<file path="src/rtl/interrupt_controller_pkg.sv">
// Shared constants, state encoding and small helpers for the interrupt controller.
package interrupt_controller_pkg;

    localparam int NUM_LINES = 5;

    localparam logic [15:0] VECTOR_BASE    = 16'hFFF2;
    localparam logic [15:0] VECTOR_STRIDE  = 16'd2;
    localparam logic [15:0] VECTOR_DEFAULT = 16'hFFFE;

    typedef enum logic [1:0] {
        ST_IDLE    = 2'b00,
        ST_REQ     = 2'b01,
        ST_SERVICE = 2'b10
    } state_t;

    // Fixed priority: the lowest-numbered requesting line wins.
    function automatic logic [NUM_LINES-1:0] pick_highest(input logic [NUM_LINES-1:0] req);
        logic [NUM_LINES-1:0] sel;
        sel = '0;
        for (int i = NUM_LINES - 1; i >= 0; i--) begin
            if (req[i]) begin
                sel    = '0;
                sel[i] = 1'b1;
            end
        end
        return sel;
    endfunction

    function automatic logic [15:0] vector_of(input logic [NUM_LINES-1:0] onehot);
        logic [15:0] v;
        v = VECTOR_DEFAULT;
        for (int i = 0; i < NUM_LINES; i++) begin
            if (onehot[i]) begin
                v = VECTOR_BASE + VECTOR_STRIDE * 16'(i);
            end
        end
        return v;
    endfunction

endpackage

</file>
<file path="src/rtl/interrupt_controller_sync_edge.sv">
// One interrupt line: two-flop synchronizer plus history flop producing a one-cycle rise pulse.
module int_sync_edge (
    input  logic clk,
    input  logic rst,
    input  logic din,
    output logic rise
);

    logic sync1;
    logic sync2;
    logic hist;

    always_ff @(posedge clk) begin
        if (!rst) begin
            sync1 <= 1'b0;
            sync2 <= 1'b0;
            hist  <= 1'b0;
        end else begin
            sync1 <= din;
            sync2 <= sync1;
            hist  <= sync2;
        end
    end

    assign rise = sync2 & ~hist;

endmodule

</file>
<file path="src/rtl/interrupt_controller.sv">
// Five-line edge-triggered interrupt controller: pending/mask/enable, fixed-priority
// arbitration and an IDLE/REQ/SERVICE request FSM whose state is exported for debug.
module interrupt_controller
    import interrupt_controller_pkg::*;
(
    input  logic                 clk,
    input  logic                 rst,
    input  logic [NUM_LINES-1:0] int_in,
    input  logic [7:0]           data,
    input  logic                 mask_load,
    input  logic                 ei,
    input  logic                 di,
    input  logic                 int_ack,
    input  logic                 int_done,
    output logic                 irq,
    output logic [NUM_LINES-1:0] irq_no,
    output logic [15:0]          vector,
    output logic [NUM_LINES-1:0] pending,
    output state_t               state
);

    logic [NUM_LINES-1:0] rise;
    logic [NUM_LINES-1:0] mask;
    logic                 gie;
    logic [NUM_LINES-1:0] eligible;
    logic [NUM_LINES-1:0] sel;
    logic                 mask_drop;
    logic [NUM_LINES-1:0] ack_clear;
    logic [NUM_LINES-1:0] irq_no_next;
    logic                 irq_next;
    state_t               state_next;

    for (genvar i = 0; i < NUM_LINES; i++) begin : g_line
        int_sync_edge u_sync (
            .clk  (clk),
            .rst  (rst),
            .din  (int_in[i]),
            .rise (rise[i])
        );
    end

    assign eligible  = pending & mask & {NUM_LINES{gie}};
    assign sel       = pick_highest(eligible);
    assign mask_drop = mask_load && ((data[NUM_LINES-1:0] & irq_no) == '0);
    assign vector    = vector_of(irq_no);

    // Handshake: irq stays high in REQ until the control unit answers with a one-cycle
    // int_ack (accepted, move to SERVICE) or the request is withdrawn by di / mask change.
    always_comb begin
        state_next  = state;
        irq_next    = irq;
        irq_no_next = irq_no;
        ack_clear   = '0;
        case (state)
            ST_IDLE: begin
                irq_next = 1'b0;
                if (eligible != '0) begin
                    state_next  = ST_REQ;
                    irq_next    = 1'b1;
                    irq_no_next = sel;
                end
            end
            ST_REQ: begin
                if (int_ack) begin
                    state_next = ST_SERVICE;
                    irq_next   = 1'b0;
                    ack_clear  = irq_no;
                end else if (di || mask_drop) begin
                    state_next  = ST_IDLE;
                    irq_next    = 1'b0;
                    irq_no_next = '0;
                end
            end
            ST_SERVICE: begin
                irq_next = 1'b0;
                if (int_done) begin
                    state_next  = ST_IDLE;
                    irq_no_next = '0;
                end
            end
            default: begin
                state_next  = ST_IDLE;
                irq_next    = 1'b0;
                irq_no_next = '0;
            end
        endcase
    end

    always_ff @(posedge clk) begin
        if (!rst) begin
            state   <= ST_IDLE;
            irq     <= 1'b0;
            irq_no  <= '0;
            pending <= '0;
            mask    <= '0;
            gie     <= 1'b0;
        end else begin
            state   <= state_next;
            irq     <= irq_next;
            irq_no  <= irq_no_next;
            // A new edge on the line being acknowledged must not be lost.
            pending <= (pending & ~ack_clear) | rise;
            if (mask_load) begin
                mask <= data[NUM_LINES-1:0];
            end
            if (di) begin
                gie <= 1'b0;
            end else if (ei) begin
                gie <= 1'b1;
            end
        end
    end

endmodule

</file>
<file path="config.mk">
export PLATFORM = asap7
export DESIGN_NAME = interrupt_controller
export DESIGN_NICKNAME = d
export VERILOG_FILES = /design/src/rtl/interrupt_controller_pkg.sv /design/src/rtl/interrupt_controller_sync_edge.sv /design/src/rtl/interrupt_controller.sv
export SDC_FILE = /design/constraint.sdc
export NUM_CORES = 1
export LEC_CHECK = 0
export ABC_CLOCK_PERIOD_IN_PS = 160
export BUFFER_PORTS_ARGS = -buffer_cell BUFx2_ASAP7_75t_R
export CORE_MARGIN = 2.5
export CORE_UTILIZATION = 47
export CORNER = BC
export DETAILED_ROUTE_END_ITERATION = 8
export GPL_TIMING_DRIVEN = 0
export PLACE_DENSITY = 0.77
export SLEW_MARGIN = 10
export SYNTH_ARGS = -nofsm -noshare
export SYNTH_HDL_FRONTEND = slang
export SYNTH_SLANG_ARGS = --single-unit
</file>
<file path="constraint.sdc">
# times in ps, capacitances in fF
create_clock -name clk -period 160 [get_ports clk]
set_clock_uncertainty 5 [all_clocks]
set_input_delay 8 -clock clk [delete_from_list [all_inputs] [get_ports clk]]
set_output_delay 8 -clock clk [all_outputs]
set_load 2 [all_outputs]
</file>
==> results of run 1 <==
==> synthesized netlist by cell type <==
library cell | instances | area (sq um)
NAND2x2 | 1 | 0.146
INVx4 | 2 | 0.175
TIEHIx1 | 1 | 0.0437
NOR2x1 | 3 | 0.262
AO22x2 | 1 | 0.146
AO22x1 | 1 | 0.131
OAI22x1 | 1 | 0.146
AO32x2 | 2 | 0.262
NOR3x1 | 1 | 0.160
AO21x1 | 7 | 0.612
AND3x1 | 6 | 0.525
OR3x2 | 3 | 0.306
INVx3 | 2 | 0.146
AND2x2 | 23 | 2.01
DFFHQNx1 | 34 | 9.91
OR3x1 | 3 | 0.262
INVx2 | 3 | 0.175
INVx1 | 22 | 0.962
AO221x2 | 1 | 0.160
AND4x2 | 1 | 0.117
OA211x2 | 8 | 0.933
NAND2x1 | 7 | 0.612
OR2x4 | 1 | 0.117
BUFx2 | 17 | 1.24
AOI211x1 | 1 | 0.175
OA21x2 | 7 | 0.714
TIELOx1 | 1 | 0.0437
AO33x2 | 3 | 0.437
==> power breakdown <==
part           internal, mW  leakage, nW  switching, mW
Combinational        0.0539         13.4         0.0388
Sequential            0.330         5.67        0.00854
Clock                0.0639        0.402          0.112
==> metal layers <==
metal	part of all wire	routed length [um]
M4	0.13	65
M3	0.45	218
M5	0.051	25
M2	0.37	179
M7	0	0
M6	0	0
==> state kept, by name, indices dropped and copies added, names as in the netlist <==
| name | cells |
|---|---|
| irq_no | 5 |
| g_line.u_sync.sync2 | 5 |
| g_line.u_sync.hist | 5 |
| gie | 1 |
| state | 2 |
| pending | 5 |
| mask | 5 |
| g_line.u_sync.sync1 | 5 |
| irq | 1 |
==> cell families after synthesis <==
logic type,after synthesis
buffers and inverters,46
flip-flops,34
AND/OR/NAND/NOR,49
other,2
AO/OA/AOI/OAI,32
==> worst max-delay path: cells and delay by family (launching register included) <==
family	cells	cell delay, ps
buffers and inverters	1	8
AOI/OAI and AO/OA	3	79
DFF	1	51
and+or+nand+nor	1	24
==> cells in the final DEF, fill, tap and decap left out, types with 4 or more instances in the layout <==
cell       n
BUFx3      9
TIEHIx1   12
AND3x1     6
INVx3      4
OA211x2    8
DFFHQNx1  31
BUFx2     84
NAND2x1    7
INVx1     22
AO21x1     7
AND2x2    23
OA21x2     7
==> per-stage QoR <==
stage | cell area, sq um | hold WS [ps]
3_3_place_gp | 25.1 | 16.9
2_1_floorplan | 21.4 | 5.15
3_5_place_dp | 25.1 | 16.9
4_1_cts | 28.8 | 1.98
5_1_grt | 28.9 | 2.65
6_report | 28.9 | 2.77
==> worst paths after layout <==
kind	depth (start not counted)	to	slack (ps)
max	5	irq_no[2]$_SDFFE_PN0P_	-10
min	3	irq_no[0]$_SDFFE_PN0P_	3
max reg2reg	5	irq_no[2]$_SDFFE_PN0P_	-10
min reg2reg	2	g_line[2].u_sync.sync2$_SDFF_PN0_	37
==> area by class of cell <==
cell class,instances,area [sq um],area share
sequential,34,9.96,0.345
multi-input combinational,81,8.24,0.285
timing repair buffer,72,5.45,0.189
inverter,29,1.46,0.0505
tap,46,1.34,0.0464
buffer,17,1.24,0.0429
tie,13,0.569,0.0197
clock buffer,6,0.481,0.0167
clock inverter,2,0.146,0.00505
==> timing repair <==
action,4_1_cts,5_1_grt
setup endpoints to repair,7,8
setup buffers,8,0
hold buffers,32,0
gates resized for setup,2,3
pin swaps,7,2
endpoints found under the hold margin,17,0
==> impl_metrics.toml, run 1 <==
[synth]
synth_fa_ha_area_frac = 0
synth.avg_cell_area_sq_um = 0.128
synth-xor-area-share = 0
syn-cell-area_sq_um = 20.9
synth_seq_cells = 34
yosys_warnings = 1
synth_comb_area_leader = "simple AND/OR/NAND/NOR gates"
synth_compound_area_frac = 0.178
synthCells = 163
yosysSeqAreaShare = 0.474
synth-simple-area-share = 0.216
ys_types = 28

[critical_path]
critPathLaunchType = "flip-flop"
cp-end-kind = "flip-flop"
cp_slowest_cell = "DFFHQNx1"
path_cells = "INVx4 -> AO22x2 -> OR3x1 -> AO221x2 -> AO33x2"
crit_required_ps = 192
critical_path_arrival_ps = 202
crit_path_max_fanout = 5
path_class = "reg -> reg"
startpoint = "irq_no[1]$_SDFFE_PN0P_"
r2r_start = "irq_no[1]$_SDFFE_PN0P_"
critPathMaxStageDelay_ps = 51

[clock_tree]
ctsHtreeMaxLevel = 2
root_buffer = "BUFx2"
cts_tree = "done"
clk_pin_slew_ps = 23
cts_buffer_depth = 2
numCtsBuffers = 5
clk_latency_ps = 38
clock_sinks = 34

[power]
p_leak_nw = 19.5
p_per_area_nw_per_um2 = 21000
power_mw = 0.608
irDropWorstVdd_uv = 6200

[route]
drc = 0
wl_per_cell_um = 1.63
firstDrtPassIters = 3
viasPerCell = 5.53
wl_um = 489
vias = 1660
drt.antenna.violating_nets = 0
drt_iter0_drc = 25

[global_route]
grt_pass1_vias = 1564
use_m4 = 0.0317
grtUsageTotal = 0.0442
grt_max_degree = 12
grtUsagem3 = 0.0848
busiest_layer = "M3"
grt-ovfl-total = 0
grt_use_m2 = 0.0816
grt_pass1_wl_um = 752

[sta]
tightest_slew_ps = 34.1
finalSetupViolations = 7
tns_ps = -45.9
period_needed_ps = 170
relSlewSlack = 0.894
fmax_ghz = 5.88
grt_setup_unrepaired = "yes"
hold_viol_final = 0
setup_slack_ps = -9.98
slew_viol_final = 0
finalCritPeriodShare = 1.06

[die]
core_sq_um = 40.9
die_h_um = 11.7
top_level_ports = 49
fp.dieW_um = 11.7
die_area_sq_um = 136
initial_core_util = 0.512
rows = 23

[final_layout]
instances_no_fill = 300
final_core_util = 0.706
layout-drive-gt1-share = 0.622
diodes = 0
fillCellCount = 229
nets = 273
area_growth_pct = 38.0

[run_status]
status = "finished, violations left"
violations = "setup timing"

[hold_path]
holdCritPathClass = "in -> reg"
hold_start = "rst"

[placement]
dp_hpwl_um = 378
dp_slack_ps = -21.5
gp_congestion = 0.546
dpl.cell_count = 252
io_buffers = 32

[job]
cap_viol_max_count = 0
(Power assumes the default switching activity.)
==> run 2: changes to the inputs <==
--- a/config.mk
+++ b/config.mk
@@ -10,9 +10,10 @@
 export CORE_MARGIN = 2.5
 export CORE_UTILIZATION = 47
 export CORNER = BC
+export CTS_CLUSTER_SIZE = 30
 export DETAILED_ROUTE_END_ITERATION = 8
 export GPL_TIMING_DRIVEN = 0
-export PLACE_DENSITY = 0.77
+export PLACE_DENSITY_LB_ADDON = 0.2
 export SLEW_MARGIN = 10
 export SYNTH_ARGS = -nofsm -noshare
 export SYNTH_HDL_FRONTEND = slang
==> impl_metrics.toml, run 2 (synthesis results as in run 1) <==
[sta]
fmax_ghz = 5.92
setup_slack_ps = -8.93
slew_viol_final = 0
period_needed_ps = 169
finalSetupViolations = 7
finalCritPeriodShare = 1.06
tns_ps = -45.2
grt_setup_unrepaired = "yes"
whs_ps = 2.69
tightest_slew_ps = 34.1
relSlewSlack = 0.893
hold_viol_final = 0

[critical_path]
critPathLaunchType = "flip-flop"
crit_required_ps = 192
critical_path_arrival_ps = 200
r2r_start = "irq_no[1]$_SDFFE_PN0P_"
crit_path_max_fanout = 5
cp-end-kind = "flip-flop"
path_class = "reg -> reg"
rrSetupSlack_ps = -9
r2r-end = "irq_no[2]$_SDFFE_PN0P_"
reg2regPathDepth = 5

[power]
comb_power_share = 0.146
irDropWorstVdd_uv = 6700
power_mw = 0.647
seqPwrFrac = 0.523
p_int_mw = 0.493
p_per_area_nw_per_um2 = 22000
netSwitchingPower_mw = 0.154
switching_share = 0.239
p_clk_frac = 0.331
p_leak_nw = 20.4

[clock_tree]
clk_latency_ps = 38
ctsHtreeMaxLevel = 2
cts_buffer_depth = 2
numCtsBuffers = 5
clock_sinks = 34
clk_pin_slew_ps = 23
root_buffer = "BUFx2"
cts_tree = "done"

[route]
wl_um = 490
drc = 0
drt_iter0_drc = 35
viasPerCell = 5.45
drt.antenna.violating_nets = 0
firstDrtPassIters = 2
wl_per_cell_um = 1.62
vias = 1652

[job]
cap_viol_max_count = 0

[final_layout]
fillCellCount = 226
nets = 276
final_core_util = 0.718
layout-drive-gt1-share = 0.626
postLayoutCellArea_sq_um = 29.4
final_cell_mix = "BUFx2, DFFHQNx1, AND2x2"
final_common_cell = "BUFx2"
diodes = 0
area_growth_pct = 40.4
instances_no_fill = 303

[hold_path]
hold-path-endpoint = "irq_no[3]$_SDFFE_PN0P_"
holdCritPathClass = "in -> reg"
hold_depth = 3
hold_start = "rst"

[die]
fp.dieW_um = 11.7
initial_core_util = 0.512
die_h_um = 11.7
rows = 23
top_level_ports = 49
die_area_sq_um = 136
core_sq_um = 40.9

[global_route]
grt_pass1_vias = 1571
grt_max_degree = 11
grt-ovfl-total = 0
grtUsageTotal = 0.0441
grt_pass1_wl_um = 750

[run_status]
status = "finished, violations left"
violations = "setup timing"

[placement]
gp_congestion = 0.550
io_buffers = 32
place_area_sq_um = 25.1
dp_slack_ps = -20.2
dpl.cell_count = 252
dp_hpwl_um = 386
## run 2: changes by cell type in the layout (fill, tap and decap cells not counted)
cell / before / now
BUFx12: 0 / 1
INVx3: 4 / 2
BUFx2: 84 / 83
BUFx3: 9 / 13
DFFHQNx1: 31 / 32
AO22x2: 1 / 2
AO22x1: 1 / 0
DFFHQNx2: 3 / 2
BUFx6f: 1 / 2
## run 2: worst max-delay path, cell delays in order (launching register included)
cell	delay, ps
DFFHQNx1	51
INVx4	9
AO22x2	19
OR3x1	23
AO221x2	30
AO33x2	29
## run 2: worst max-delay path by stage
stage	slack, ps	startpoint	endpoint	depth (start not counted)
after CTS	-8	irq_no[1]$_SDFFE_PN0P_	irq_no[2]$_SDFFE_PN0P_	5
after global routing	-10	irq_no[2]$_SDFFE_PN0P_	vector[3]	4
after global placement	-18	irq_no[2]$_SDFFE_PN0P_	irq_no[0]$_SDFFE_PN0P_	5
after detailed placement	-20	irq_no[2]$_SDFFE_PN0P_	irq_no[0]$_SDFFE_PN0P_	5
final	-9	irq_no[1]$_SDFFE_PN0P_	irq_no[2]$_SDFFE_PN0P_	5
after floorplan	-10	irq_no[2]$_SDFFE_PN0P_	irq_no[2]$_SDFFE_PN0P_	5
## run 2: routing by layer
layer  wire (um)  vias to the layer above  track usage  share of wire
M7             0                        -            0              0
M6             0                        0            0              0
M5            20                        0       0.0153          0.041
M4            62                       24       0.0312           0.13
M3           223                      104       0.0832           0.46
M2           182                      837       0.0860           0.37
M1             -                      687            -              -
## run 2: layout make-up
cell class                      count  area (sq um)  area share
Multi-Input combinational cell     81          8.25       0.281
Tap cell                           46          1.34      0.0456
Clock buffer                        8         0.787      0.0268
Inverter                           29          1.46      0.0496
Buffer                             17          1.24      0.0422
Timing Repair Buffer               75          5.80       0.197
Tie cell                           13         0.569      0.0193
Sequential cell                    34          9.94       0.338
## run 2: power groups by stage
stage	clock network (mW)	registers, mW	logic [mW]
2_1_floorplan	0	0.351	0.0540
3_3_place_gp	0	0.351	0.0712
3_5_place_dp	0	0.352	0.0721
4_1_cts	0.214	0.338	0.0927
5_1_grt	0.225	0.339	0.0999
6_report	0.214	0.338	0.0947
## run 2: timing repair
item / in CTS / in global routing
hold endpoints to repair: 17 / 0
endpoints found under the setup margin: 7 / 9
hold buffers: 31 / 0
pin swaps: 4 / 9
gates resized for setup: 3 / 3
setup buffers: 8 / 4
